===== config.mk =====
export PLATFORM = asap7
export DESIGN_NAME = uart_rx_pack64
export DESIGN_NICKNAME = d
export VERILOG_FILES = /design/src/rtl/uart_pkg.sv /design/src/rtl/uart_gap_timer.sv /design/src/rtl/uart_rx_pack64.sv
export SDC_FILE = /design/constraint.sdc
export NUM_CORES = 1
export LEC_CHECK = 0
export BUFFER_PORTS_ARGS = -buffer_cell BUFx2_ASAP7_75t_R
export CORE_UTILIZATION = 53
export CORNER = TC
export DETAILED_ROUTE_END_ITERATION = 8
export PLACE_DENSITY = 0.83
export SLEW_MARGIN = 20
export SYNTH_ARGS = -nofsm -noshare
export SYNTH_HDL_FRONTEND = slang
export SYNTH_SLANG_ARGS = --single-unit

===== constraint.sdc =====
# times in ps, capacitances in fF
create_clock -name clk -period 270 [get_ports clk]
set_input_delay 27 -clock clk [delete_from_list [all_inputs] [get_ports clk]]
set_output_delay 27 -clock clk [all_outputs]
set_load 5 [all_outputs]

===== src/rtl/uart_pkg.sv =====
// rtl/uart_pkg.sv - shared UART byte/word constants and receive FSM state type
package uart_pkg;
  localparam int UART_BYTE_W     = 8;
  localparam int UART_WORD_BYTES = 8;

  typedef enum logic [1:0] {RX_IDLE, RX_COLLECT, RX_DONE} rx_state_t;
endpackage


===== src/rtl/uart_gap_timer.sv =====
// rtl/uart_gap_timer.sv - saturating idle counter that pulses expire after GAP_TIMEOUT quiet cycles
module uart_gap_timer #(
  parameter int GAP_TIMEOUT = 50000,
  parameter int CNT_W       = 16
) (
  input  logic clk,
  input  logic rst,
  input  logic clear,
  input  logic enable,
  output logic expire
);
  localparam logic [CNT_W-1:0] LIMIT = (GAP_TIMEOUT == 0) ? '0 : CNT_W'(GAP_TIMEOUT - 1);

  logic [CNT_W-1:0] cnt;

  // A timeout of zero leaves the counter running (saturated) but never expiring.
  assign expire = (GAP_TIMEOUT != 0) && enable && (cnt == LIMIT);

  always_ff @(posedge clk) begin
    if (rst || clear || expire) begin
      cnt <= '0;
    end else if (enable && (cnt != '1)) begin
      cnt <= cnt + CNT_W'(1);
    end
  end
endmodule


===== src/rtl/uart_rx_pack64.sv =====
// rtl/uart_rx_pack64.sv - reassembles received UART bytes (LSB byte first) into words
module uart_rx_pack64
  import uart_pkg::*;
#(
  parameter int NBYTES      = UART_WORD_BYTES,
  parameter int GAP_TIMEOUT = 50000,
  parameter int CNT_W       = 16
) (
  input  logic                            clk,
  input  logic                            rst,
  input  logic [UART_BYTE_W-1:0]          byte_in,
  input  logic                            byte_valid,
  input  logic                            sync,
  output logic [UART_BYTE_W*NBYTES-1:0]   word_out,
  output logic                            word_valid,
  output logic                            busy,
  output logic                            frame_err
);
  localparam int WORD_W = UART_BYTE_W * NBYTES;
  localparam int BCNT_W = $clog2(NBYTES + 1);
  localparam logic [BCNT_W-1:0] LAST = BCNT_W'(NBYTES - 1);

  rx_state_t                  state, next_state;
  logic [BCNT_W-1:0]          byte_cnt, next_cnt;
  logic [WORD_W-1:0]          shift_q, shift_next;
  logic [WORD_W+UART_BYTE_W-1:0] shift_cat;
  logic                       load_shift, load_word, err;
  logic                       timer_en, gap_expire;

  // New bytes enter at the top so the first byte ends up in the lowest lane.
  assign shift_cat  = {byte_in, shift_q};
  assign shift_next = shift_cat[WORD_W+UART_BYTE_W-1:UART_BYTE_W];

  assign timer_en   = (state == RX_COLLECT) && !byte_valid && !sync;
  assign word_valid = (state == RX_DONE);
  assign busy       = (byte_cnt != '0);

  uart_gap_timer #(
    .GAP_TIMEOUT (GAP_TIMEOUT),
    .CNT_W       (CNT_W)
  ) u_gap_timer (
    .clk    (clk),
    .rst    (rst),
    .clear  (!timer_en),
    .enable (timer_en),
    .expire (gap_expire)
  );

  always_ff @(posedge clk) begin
    if (rst) begin
      state <= RX_IDLE;
    end else begin
      state <= next_state;
    end
  end

  always_comb begin
    next_state = state;
    next_cnt   = byte_cnt;
    load_shift = 1'b0;
    load_word  = 1'b0;
    err        = 1'b0;
    if (sync) begin
      next_state = RX_IDLE;
      next_cnt   = '0;
    end else begin
      case (state)
        RX_COLLECT: begin
          if (byte_valid) begin
            load_shift = 1'b1;
            if (byte_cnt == LAST) begin
              load_word  = 1'b1;
              next_cnt   = '0;
              next_state = RX_DONE;
            end else begin
              next_cnt = byte_cnt + BCNT_W'(1);
            end
          end else if (gap_expire) begin
            next_state = RX_IDLE;
            next_cnt   = '0;
            err        = 1'b1;
          end
        end
        default: begin
          // IDLE and DONE both accept a byte as the first of a new word.
          if (byte_valid) begin
            load_shift = 1'b1;
            if (NBYTES == 1) begin
              load_word  = 1'b1;
              next_cnt   = '0;
              next_state = RX_DONE;
            end else begin
              next_cnt   = BCNT_W'(1);
              next_state = RX_COLLECT;
            end
          end else begin
            next_state = RX_IDLE;
          end
        end
      endcase
    end
  end

  always_ff @(posedge clk) begin
    if (rst) begin
      byte_cnt  <= '0;
      shift_q   <= '0;
      word_out  <= '0;
      frame_err <= 1'b0;
    end else begin
      byte_cnt  <= next_cnt;
      frame_err <= err;
      if (load_shift) shift_q  <= shift_next;
      if (load_word)  word_out <= shift_next;
    end
  end
endmodule


# Word-level counts from Yosys, hierarchy flattened
# Cells that the tools add are included.
word_totals:
  ff_bits: 151
  latchBits: 0
  mem_bits_rw: 0
  romBits: 0
  word_cells: 49
  memories: 0
classes:
  add_sub_neg: 2
  multipliers: 0
  div: 0
  n_lt_le_gt_ge: 0
  n_eq_ne: 7
  shifts: 0
  muxes: 17
  n_bitwise: 1
  n_reduce_logical: 16
op_table:
  columns: ["operator", "n"]
  rows:
  - ["$mux 4", 5]
  - ["$add 16x1->16 const B", 1]
  - ["$eq 16x16->1 const B", 1]
  - ["$ne 16x16->1 const B", 1]
  - ["$mux 1", 8]
  - ["$mux 2", 4]
  - ["$ne 3x2->1 const B", 2]
  - ["$add 4x1->4 const B", 1]
  - ["$eq 4x3->1 const B", 1]
  - ["$logic_and 1x1->1", 4]
  - ["$reduce_and 2->1", 2]
  - ["$reduce_bool 2->1", 2]
  - ["$reduce_bool 4->1", 1]
  - ["$reduce_or 4->1", 1]
  - ["$logic_not 1->1", 3]
  - ["$eq 2x1->1 const B", 1]
  - ["$eq 2x2->1 const B", 1]
  - ["$logic_or 1x1->1", 2]
  - ["$reduce_or 2->1", 1]
  - ["$not 1->1", 1]

# Logic depth before layout (Yosys ltp)
# Gate-level depths: netlist (run 1).
depth:
  depth_word: 7
  depth_mapped: 7
  mapped_depth_nobuf: 4

# Cells and area by module
# A second synthesis (run 1) with hierarchy kept.
hier_totals:
  cells_unflattened: 681
  hier_area_um2: 88.238
by_module_without_submodules:
  columns: ["mod", "instances", "cells_per_inst", "area_each_um2", "seq_area_each_um2"]
  rows:
  - ["uart_rx_pack64", 1, 581, 75.349, 37.033]
  - ["uart_gap_timer", 1, 100, 12.889, 4.666]

# Worst setup path before layout (run 1)
# Ideal clock, no wire load.
synth_path:
  kind: "reg2reg"
  start: "register state[0]"
  end: "register word_out[24]"
  arrival_ps: 254.9
  required_ps: 249.9
  path_slack_ps: -5.0
  stages_incl_launch_ff: 7
  synth_period_minus_slack_ps: 275.0
  cell_sequence: "DFFHQNx1 > INVx2 > AND5x1 > BUFx3 > BUFx2 > AO21x1 > OA211x2"
synth_via:
  elab_chain_cells: 3
synth_lines:
  columns: ["element", "line_no", "text"]
  rows:
  - ["start: declaration", "uart_rx_pack64.sv:23", "rx_state_t state, next_state;"]
  - ["start signal: assignment", "uart_rx_pack64.sv:53", "state <= next_state;"]
  - ["$eq 2x1->1", "uart_rx_pack64.sv:67", "case (state)"]
  - ["$mux 1", "uart_rx_pack64.sv:67", null]
  - ["$mux 1", "uart_rx_pack64.sv:63", "if (sync) begin"]
  - ["end signal: assignment", "uart_rx_pack64.sv:114", "if (load_word) word_out <= shift_next;"]
  - ["end: declaration", "uart_rx_pack64.sv:14", "output logic [UART_BYTE_W*NBYTES-1:0] word_out,"]
# No other way between the ends.
# A chain may end at the register's enable or synchronous reset.

# Worst setup path after layout (run 1)
layout_path:
  start: "register u_gap_timer.cnt[4]"
  end: "register u_gap_timer.cnt[10]"
layout_via:
  elab_chain_cells: 3
  word_cells_on_any_way: 6
layout_lines:
  columns: ["element", "line_no", "text"]
  rows:
  - ["start: declaration", "uart_gap_timer.sv:14", "logic [CNT_W-1:0] cnt;"]
  - ["start signal: assignment", "uart_gap_timer.sv:23", "cnt <= cnt + CNT_W'(1);"]
  - ["branches (longest 3 deep; another with $add 16x1->16)", null, null]
# Several ways; the timed one is not identified.

==> summary.txt, run 1 <==
Status
  – Run status: finished clean

Placement
  – Count of input and output buffers: 78
  – Estimated wirelength of the detail-placed design: 1160 um
  – Final GP Congestion: 0.556

Flow run
  – Max-cap violations: 0

STA
  – Setup skew after layout: 6.85 ps
  – Count of final max-slew check failures: 0
  – Achievable Freq: 3.76 GHz
  – Number of setup violations in the final report: 0
  – Slew margin rel.: 0.579
  – Unrepaired setup endpoints after global routing: false
  – Slew of the pin with the lowest slew margin: 135 ps
  – Share of the clock period used by the worst path: 0.985
  – Setup_tns: 0 ps
  – Number of hold-slack violations in the final timing report: 0
  – Fin crit period: 266 ps

CTS
  – TritonCTS buffer count: 17
  – Worst-Skew Late Latency: 86 ps
  – Number of levels the H-tree was split into: 4
  – Root buf cell: BUFx4_ASAP7_75t_R
  – Clock edge transition at the registers on the reported setup and hold paths: 16 ps
  – Maximum number of buffers from clock root to sink: 2
  – CTS resizes: 0
  – CTS tree: done
  – Num Clock Sinks: 143

Logic synthesis
  – Flip-flop cell with the highest count after synthesis: DFFHQNx1_ASAP7_75t_R
  – Warning count from the yosys run: 1
  – Post-Syn Area per Cell: 0.127 sq um
  – Mapped Nets: 717
  – Ys async rst share: 0
  – Cell Area, Synth: 89.4 sq um
  – Share of the yosys chip area belonging to registers: 0.466
  – Register bit total from synthesis: 143
  – Most repeated cell in the gate-level netlist after synthesis: INVx1_ASAP7_75t_R
  – Ranking of synthesized cells by instance count: INVx1_ASAP7_75t_R (145), DFFHQNx1_ASAP7_75t_R (143), OA211x2_ASAP7_75t_R (121), AO21x1_ASAP7_75t_R (113), BUFx2_ASAP7_75t_R (56)
  – Share of the synthesized area in the top cell type: 0.466
  – Dominant cell type by area after synthesis: DFFHQNx1_ASAP7_75t_R
  – Gate Count Post-Synth: 705
  – Number of unique standard cell types used by synthesis: 26
  – Biggest area contributors in the synthesized netlist: DFFHQNx1_ASAP7_75t_R (47%), OA211x2_ASAP7_75t_R (16%), AO21x1_ASAP7_75t_R (11%)

Pwr
  – Leakage: 106 nW
  – Power consumption: 1.42 mW
  – Power density over the cells: 13,600 nW/um^2
  – Peak supply drop: 5050 uV

Global routing
  – GR Util All Layers: 0.0957
  – Largest net degree at the start of global routing: 58
  – Wire length of the first global-routing pass: 2840 um
  – Residual overflow from global routing: 0
  – Number of global-route vias before repair: 6,038

Floorplanning
  – Initial standard-cell utilization of the core: 0.544
  – Top Ports: 79
  – Width of the die: 15.0 um
  – Area enclosed by the die boundary: 225 sq um
  – Number of standard-cell rows in the floorplan: 47
  – Vertical die dimension: 15.0 um
  – Placeable core area: 164 sq um

Drt
  – 1st-iter DRT viols: 240
  – Via density per instance: 7.41
  – Number of iterations in the first detailed-routing pass: 5
  – Number of remaining DRC errors: 0
  – Aggregate routed wire length: 1780 um
  – Antenna violation net count after detailed routing: 0
  – Via count: 6,723
  – Final routed wire length divided by cell count: 1.97 um

Finish
  – Synth-to-Final Area Change: 17.1%
  – Layout fillers: 767
  – Share of layout cells above drive strength 1: 0.383
  – Final standard cell utilization of the core: 0.637
  – Final-stage net count: 812
  – Antenna diode count: 0

Setup path
  – Category of the critical setup timing path: flip-flop to flip-flop
  – Endpoint kind of the worst setup timing path: flip-flop
  – CP Launch Type: flip-flop
  – Worst endpoint required time: 348 ps
  – Signal arrival time at the worst endpoint: 344 ps
  – Beginning of the critical path: u_gap_timer.cnt[4]
  – Launch instance of the worst register-to-register path: u_gap_timer.cnt[4]
  – Largest fanout of any net on the critical path: 7
  – Minimum setup slack among reg-to-reg paths: 4 ps

Hold path
  – Hold WC Path Type: input pin to flip-flop
  – Min-Delay Startpoint: rst
[layout make-up]
class,instances,area (sq um),area share
clock buffer,26,5.28,0.0504
clock inverter,6,1.05,0.0100
inverter,146,6.42,0.0613
multi-input combinational,354,36.5,0.348
sequential,143,41.7,0.398
tap,94,2.74,0.0262
timing repair buffer,138,11.0,0.105
[metal layers]
layer	wire, um	global-route usage
M2	640	0.213
M6	0	0
M4	199	0.0367
M3	898	0.192
M5	46	0.0238
M7	0	0
[worst max-delay path, stage by stage (launching register included)]
cell                  delay (ps)
DFFHQNx1_ASAP7_75t_R          72
OR4x1_ASAP7_75t_R             47
OR4x1_ASAP7_75t_R             63
BUFx3_ASAP7_75t_R             37
AO31x2_ASAP7_75t_R            22
AND4x1_ASAP7_75t_R            17
[registers in the layout, indices dropped and copies added (netlist names)]
name,flops
word_out,64
shift_q,56
u_gap_timer.cnt,16
byte_cnt,4
state,2
frame_err,1
[report_power, final]
| group | internal (mW) | switching (mW) | leakage [nW] |
|---|---|---|---|
| clock network | 0.416 | 0.260 | 8.64 |
| logic | 0.0419 | 0.0512 | 66.0 |
| registers | 0.648 | 0.00440 | 31.6 |
| total | 1.11 | 0.316 | 106 |
[cells in the final DEF (no fill, tap or decap), types with 2 or more instances in the layout]
cell	netlist	final
INVx2_ASAP7_75t_R	1	2
OAI21x1_ASAP7_75t_R	8	8
AO21x1_ASAP7_75t_R	113	113
DFFHQNx1_ASAP7_75t_R	143	143
AO31x2_ASAP7_75t_R	4	4
NOR2x1_ASAP7_75t_R	9	9
AO32x1_ASAP7_75t_R	2	2
BUFx2_ASAP7_75t_R	56	100
OR2x2_ASAP7_75t_R	8	8
BUFx10_ASAP7_75t_R	0	19
OA211x2_ASAP7_75t_R	121	121
OR3x1_ASAP7_75t_R	19	19
BUFx3_ASAP7_75t_R	4	32
BUFx6f_ASAP7_75t_R	1	7
AND2x2_ASAP7_75t_R	2	2
BUFx4f_ASAP7_75t_R	0	3
OA21x2_ASAP7_75t_R	3	3
INVx1_ASAP7_75t_R	145	144
AND3x1_ASAP7_75t_R	5	5
OR5x1_ASAP7_75t_R	7	7
AND4x1_ASAP7_75t_R	19	19
NAND2x1_ASAP7_75t_R	9	9
AND5x1_ASAP7_75t_R	4	4
BUFx24_ASAP7_75t_R	0	2
OR4x1_ASAP7_75t_R	17	17
INVx5_ASAP7_75t_R	0	3
NOR3x1_ASAP7_75t_R	2	2
[per-stage QoR]
step           setup WS (ps)  hold slack [ps]  instances  cell area (sq um)
2_1_floorplan          -5.03             34.3        705               89.4
5_1_grt                0.318            0.998        907                105
3_3_place_gp            15.1             61.0        850               96.5
4_1_cts                 3.64             2.64        903                104
3_5_place_dp            7.94             61.8        850               96.5
6_report                4.10             3.48        907                105
[logic make-up after synthesis]
| logic type | share of synthesized area |
|---|---|
| AND/OR/NAND/NOR | 0.110 |
| AO/OA/AOI/OAI | 0.298 |
| buffers and inverters | 0.126 |
| flip-flops | 0.466 |
[final timing paths]
check	depth (start not counted)	endpoint
setup / recovery	5	u_gap_timer.cnt[10]
hold / removal	5	frame_err
setup reg to reg	5	u_gap_timer.cnt[10]
hold reg to reg	2	word_out[4]
[timing repair]
item                                    4_1_cts  5_1_grt
endpoints found under the setup margin        0        2
setup buffers                                 0        4
endpoints found under the hold margin        22        0
hold buffers                                 21        0
Note: power is estimated with default switching activity, not from simulation.
==> inputs of run 2 (changes only) <==
--- a/config.mk
+++ b/config.mk
@@ -10,6 +10,7 @@
 export CORNER = TC
 export DETAILED_ROUTE_END_ITERATION = 8
 export PLACE_DENSITY = 0.83
+export RECOVER_POWER = 100
 export SLEW_MARGIN = 20
 export SYNTH_ARGS = -nofsm -noshare
 export SYNTH_HDL_FRONTEND = slang
==> summary.txt, run 2 (same netlist as run 1, synthesis figures left out) <==
Pwr
  – Power density over the cells: 13,600 nW/um^2
  – Leakage: 106 nW
  – Peak supply drop: 5040 uV
  – Power consumption: 1.42 mW

Finish
  – Layout fillers: 771
  – Largest registers: word_out x64, shift_q x56, u_gap_timer.cnt x16
  – Antenna diode count: 0
  – Final-stage net count: 812
  – Register area: 41.7 sq um
  – Register containing the most flip-flops in the final layout: word_out
  – Most frequent cells in the layout: INVx1_ASAP7_75t_R (144), DFFHQNx1_ASAP7_75t_R (143), OA211x2_ASAP7_75t_R (121), AO21x1_ASAP7_75t_R (113), BUFx2_ASAP7_75t_R (104)
  – Area of the multi-input gates: 36.5 sq um
  – Share of layout cells above drive strength 1: 0.383
  – Synth-to-Final Area Change: 16.9%
  – Finished layout cell area: 104 sq um
  – Max FFs per register: 64
  – Most common cell after layout, fill and taps aside: INVx1_ASAP7_75t_R

Floorplanning
  – Area enclosed by the die boundary: 225 sq um
  – Placeable core area: 164 sq um
  – Number of standard-cell rows in the floorplan: 47
  – Vertical die dimension: 15.0 um
  – Top Ports: 79
  – Width of the die: 15.0 um
  – Initial standard-cell utilization of the core: 0.544

Status
  – Run status: finished clean

Setup path
  – Category of the critical setup timing path: flip-flop to flip-flop
  – Endpoint kind of the worst setup timing path: flip-flop
  – Minimum setup slack among reg-to-reg paths: 3 ps
  – Signal arrival time at the worst endpoint: 343 ps
  – CP Launch Type: flip-flop
  – Cells on worst reg2reg path: 5
  – Largest fanout of any net on the critical path: 49
  – Worst endpoint required time: 346 ps
  – Launch instance of the worst register-to-register path: byte_cnt[2]
  – Endpoint of the worst-slack reg-to-reg timing path: word_out[57]

STA
  – Count of final max-slew check failures: 0
  – Crit path setup slack, layout: 2.62 ps
  – Fin crit period: 267 ps
  – Setup skew after layout: 6.92 ps
  – Share of the clock period used by the worst path: 0.990
  – Slew margin rel.: 0.384
  – Unrepaired setup endpoints after global routing: false
  – Number of hold-slack violations in the final timing report: 0
  – Slew of the pin with the lowest slew margin: 197 ps
  – Achievable Freq: 3.74 GHz
  – Number of setup violations in the final report: 0

Drt
  – Aggregate routed wire length: 1790 um
  – Final routed wire length divided by cell count: 1.97 um
  – Via density per instance: 7.42
  – Number of remaining DRC errors: 0
  – Number of iterations in the first detailed-routing pass: 4
  – 1st-iter DRT viols: 282
  – M4 Routed Length: 196 um
  – Wire length on M2: 634 um
  – Routed length on M3: 911 um
  – Via count: 6,734
  – Antenna violation net count after detailed routing: 0

Global routing
  – Global routing's busiest layer: M2
  – M3 track utilization from global routing: 0.192
  – Wire length of the first global-routing pass: 2840 um
  – GRT M2 Usage: 0.213
  – GR Util All Layers: 0.0957
  – Largest net degree at the start of global routing: 58
  – M4 track demand over resource: 0.0367
  – Residual overflow from global routing: 0
  – Number of global-route vias before repair: 6,038

Placement
  – Worst slack after detailed placement: 7.94 ps
  – Estimated wirelength of the detail-placed design: 1160 um
  – DP Area: 96.5 sq um
  – Final GP Congestion: 0.556
  – Count of input and output buffers: 78

Hold path
  – Min-Delay Startpoint: rst
  – Hold endpoint: frame_err
  – Worst Hold Path Cells: 5
  – Hold WC Path Type: input pin to flip-flop

Flow run
  – Max-cap violations: 0

CTS
  – Root buf cell: BUFx4_ASAP7_75t_R
  – CTS tree: done
  – Maximum number of buffers from clock root to sink: 2
  – Clock edge transition at the registers on the reported setup and hold paths: 16 ps
  – Worst-Skew Late Latency: 86 ps
  – TritonCTS buffer count: 17
  – Number of levels the H-tree was split into: 4
  – Num Clock Sinks: 143
run 2: cell types whose count changed in the layout (fill, tap and decap cells not counted):
cell | previous run | this run
BUFx2_ASAP7_75t_R | 100 | 104
BUFx3_ASAP7_75t_R | 32 | 30
BUFx5_ASAP7_75t_R | 0 | 1
BUFx6f_ASAP7_75t_R | 7 | 4
run 2: through the flow:
step	cells	TNS (ps)	util	hold WS, ps
floorplan	705	-201	-	34.3
global placement	850	0	0.587	61.0
detailed placement	850	0	0.587	61.8
CTS	903	0	0.634	2.64
global route	907	0	0.635	0.998
finish	907	0	0.635	3.33
run 2: report_power, final:
part           internal [mW]  leakage (nW)  switching (mW)
clock                  0.416          8.64           0.261
sequential             0.648          31.6         0.00440
combinational         0.0413          65.4          0.0511
run 2: cell type report:
class	instances	share of cell area
flip-flops and latches	143	0.399
multi-input cells	354	0.349
clock buffers	26	0.0505
repair buffers	138	0.104
inverters	146	0.0614
well taps	94	0.0262
clock inverters	6	0.0100
run 2: critical path: stages (launching register included):
cell,delay (ps)
DFFHQNx1_ASAP7_75t_R,62
INVx1_ASAP7_75t_R,18
AND5x1_ASAP7_75t_R,55
NAND2x1_ASAP7_75t_R,17
BUFx5_ASAP7_75t_R,46
OA211x2_ASAP7_75t_R,48
run 2: how the worst max path moves through the flow:
stage | from | to | slack [ps] | cells after the start
floorplan | state[0] | word_out[24] | -5 | 6
global placement | byte_valid | shift_q[50] | 15 | 5
detailed placement | u_gap_timer.cnt[4] | u_gap_timer.cnt[6] | 8 | 5
CTS | byte_cnt[1] | busy | 4 | 4
global route | byte_cnt[1] | busy | 0.3 | 4
finish | byte_cnt[2] | word_out[57] | 3 | 5
run 2: repair_timing:
action,CTS,global route
setup buffers,0,4
resized for setup,0,0
hold buffers,21,0
setup endpoints to repair,0,2
endpoints found under the hold margin,22,0
run 2: routing by layer:
metal,share of wire,vias to the layer above
M5,0.025,0
M2,0.35,3557
M3,0.51,492
M7,0,-
M6,0,0
M1,-,2623
M4,0.11,62
==> inputs of run 3 (changes only) <==
--- a/config.mk
+++ b/config.mk
@@ -6,6 +6,7 @@
 export NUM_CORES = 1
 export LEC_CHECK = 0
 export BUFFER_PORTS_ARGS = -buffer_cell BUFx2_ASAP7_75t_R
+export CORE_MARGIN = 0.75
 export CORE_UTILIZATION = 53
 export CORNER = TC
 export DETAILED_ROUTE_END_ITERATION = 8
==> constraint.sdc (replaced) <==
# times in ps, capacitances in fF
create_clock -name clk -period 270 [get_ports clk]
set_input_delay 81 -clock clk [delete_from_list [all_inputs] [get_ports clk]]
set_output_delay 81 -clock clk [all_outputs]
set_load 5 [all_outputs]
==> summary.txt, run 3 (same netlist as run 1, synthesis figures left out) <==
Status
  – Run status: complete, but fails checks
  – Failing checks: setup timing

Global routing
  – Largest net degree at the start of global routing: 63
  – Wire length of the first global-routing pass: 2820 um
  – GR Util All Layers: 0.102
  – Residual overflow from global routing: 0
  – Number of global-route vias before repair: 6,040

Setup path
  – Cells on worst reg2reg path: 6
  – Worst endpoint required time: 189 ps
  – Endpoint kind of the worst setup timing path: output pin
  – Category of the critical setup timing path: flip-flop to output pin
  – Cell breakdown of the critical path: BUFx3, AND4x1, INVx1, BUFx3
  – Delay of the slowest cell on the worst path: 56 ps
  – Critical path buffer and inverter count: 3
  – Family with the most delay on the worst path: flip-flops
  – Signal arrival time at the worst endpoint: 227 ps
  – Most numerous cell on the critical path: BUFx3_ASAP7_75t_R
  – Launch instance of the worst register-to-register path: byte_cnt[1]
  – Slowest CP cell: DFFHQNx1_ASAP7_75t_R
  – Endpoint of the worst-slack reg-to-reg timing path: word_out[20]
  – Minimum setup slack among reg-to-reg paths: -7 ps
  – Beginning of the critical path: byte_cnt[1]
  – Largest fanout of any net on the critical path: 2
  – CP Launch Type: flip-flop

Drt
  – Antenna violation net count after detailed routing: 0
  – Number of iterations in the first detailed-routing pass: 4
  – Via density per instance: 7.33
  – Final routed wire length divided by cell count: 1.92 um
  – Number of remaining DRC errors: 0
  – 1st-iter DRT viols: 278
  – Via count: 6,622
  – Aggregate routed wire length: 1740 um

Finish
  – Synth-to-Final Area Change: 17.3%
  – Register containing the most flip-flops in the final layout: word_out
  – Share of layout cells above drive strength 1: 0.381
  – Most common cell after layout, fill and taps aside: INVx1_ASAP7_75t_R
  – Final standard cell utilization of the core: 0.638
  – Layout fillers: 790
  – Finished layout cell area: 105 sq um
  – Final-stage net count: 809
  – Antenna diode count: 0
  – Register area: 41.7 sq um
  – Max FFs per register: 64
  – Largest registers: word_out x64, shift_q x56, u_gap_timer.cnt x16
  – Area of the multi-input gates: 36.7 sq um
  – Most frequent cells in the layout: INVx1_ASAP7_75t_R (144), DFFHQNx1_ASAP7_75t_R (143), OA211x2_ASAP7_75t_R (121), AO21x1_ASAP7_75t_R (113), BUFx2_ASAP7_75t_R (83)

Placement
  – Final GP Congestion: 0.601
  – Estimated wirelength of the detail-placed design: 1170 um
  – Count of input and output buffers: 78
  – DP Area: 98.2 sq um

STA
  – Crit path setup slack, layout: -38.0 ps
  – Slew of the pin with the lowest slew margin: 128 ps
  – Count of final max-slew check failures: 0
  – Fin crit period: 308 ps
  – Unrepaired setup endpoints after global routing: true
  – Smallest hold slack: 28.4 ps
  – Number of setup violations in the final report: 54
  – Slew margin rel.: 0.599
  – Number of hold-slack violations in the final timing report: 0
  – Achievable Freq: 3.25 GHz
  – Setup skew after layout: 5.61 ps
  – Share of the clock period used by the worst path: 1.14

Pwr
  – Reg power frac: 0.472
  – NetSw: 329 uW
  – Leakage: 109 nW
  – Switching Fraction: 0.238
  – Peak supply drop: 5200 uV
  – Power share of the combinational group: 0.065
  – Power density over the cells: 13,200 nW/um^2
  – Internal Dissipation: 1.05 mW
  – Clock network fraction of design power: 0.462

CTS
  – CTS tree: done
  – Maximum number of buffers from clock root to sink: 2
  – TritonCTS buffer count: 17
  – Root buf cell: BUFx4_ASAP7_75t_R
  – Worst-Skew Late Latency: 85 ps
  – Number of levels the H-tree was split into: 4
  – CTS Hold Bufs: 0
  – Num Clock Sinks: 143
  – Clock edge transition at the registers on the reported setup and hold paths: 18 ps

Floorplanning
  – Number of standard-cell rows in the floorplan: 47
  – Top Ports: 79
  – Area enclosed by the die boundary: 210 sq um
  – Initial standard-cell utilization of the core: 0.544
  – Placeable core area: 164 sq um
  – Width of the die: 14.5 um
  – Vertical die dimension: 14.5 um

Hold path
  – Hold WC Path Type: input pin to flip-flop
  – Min-Delay Startpoint: byte_in[0]
  – Hold endpoint: word_out[56]
  – Worst Hold Path Cells: 2

Flow run
  – Max-cap violations: 0
==> run 3: metrics by stage <==
stage / setup TNS (ps) / power, mW / setup WS, ps / std cells
floorplan: -201 / 0.747 / -5.03 / 705
global placement: 0 / 0.762 / 1.21 / 862
detailed placement: -27.1 / 0.763 / -3.27 / 862
CTS: -211 / 1.39 / -39.2 / 898
global route: -1033 / 1.41 / -48.1 / 903
finish: -285 / 1.38 / -38.0 / 903
==> run 3: timing repair <==
item                                    in CTS  in global routing
setup buffers                                5                  5
endpoints found under the setup margin       2                 82
hold endpoints to repair                     0                  0
pin swaps                                    1                  2
gates resized for setup                      6                  3
==> run 3: power groups by stage <==
stage	Sequential, mW	Clock, mW	Combinational, mW
2_1_floorplan	0.673	0	0.0742
3_3_place_gp	0.673	0	0.0889
3_5_place_dp	0.673	0	0.0900
4_1_cts	0.653	0.641	0.0912
5_1_grt	0.652	0.661	0.0946
6_report	0.652	0.639	0.0903
==> run 3: worst max-delay path by stage <==
stage                     endpoint  slack (ps)  cells past startpoint
3_3_place_gp   u_gap_timer.cnt[11]           1                      5
6_report                      busy         -38                      4
2_1_floorplan         word_out[24]          -5                      6
5_1_grt                       busy         -48                      4
3_5_place_dp    u_gap_timer.cnt[4]          -3                      6
4_1_cts                       busy         -39                      4
==> run 3: layout make-up <==
type                            count  area share
Sequential cell                   143       0.397
Multi-Input combinational cell    354       0.349
Timing Repair Buffer              135       0.109
Inverter                          146      0.0611
Clock buffer                       20      0.0416
Tap cell                           94      0.0261
Clock inverter                     11      0.0149
==> run 3: layer usage <==
layer | wire length (um) | GRT usage | share of wire
M2 | 634 | 0.230 | 0.36
M3 | 876 | 0.206 | 0.50
M4 | 178 | 0.0343 | 0.10
M5 | 48 | 0.0299 | 0.028
M6 | 0 | 0 | 0
M7 | 0 | 0 | 0
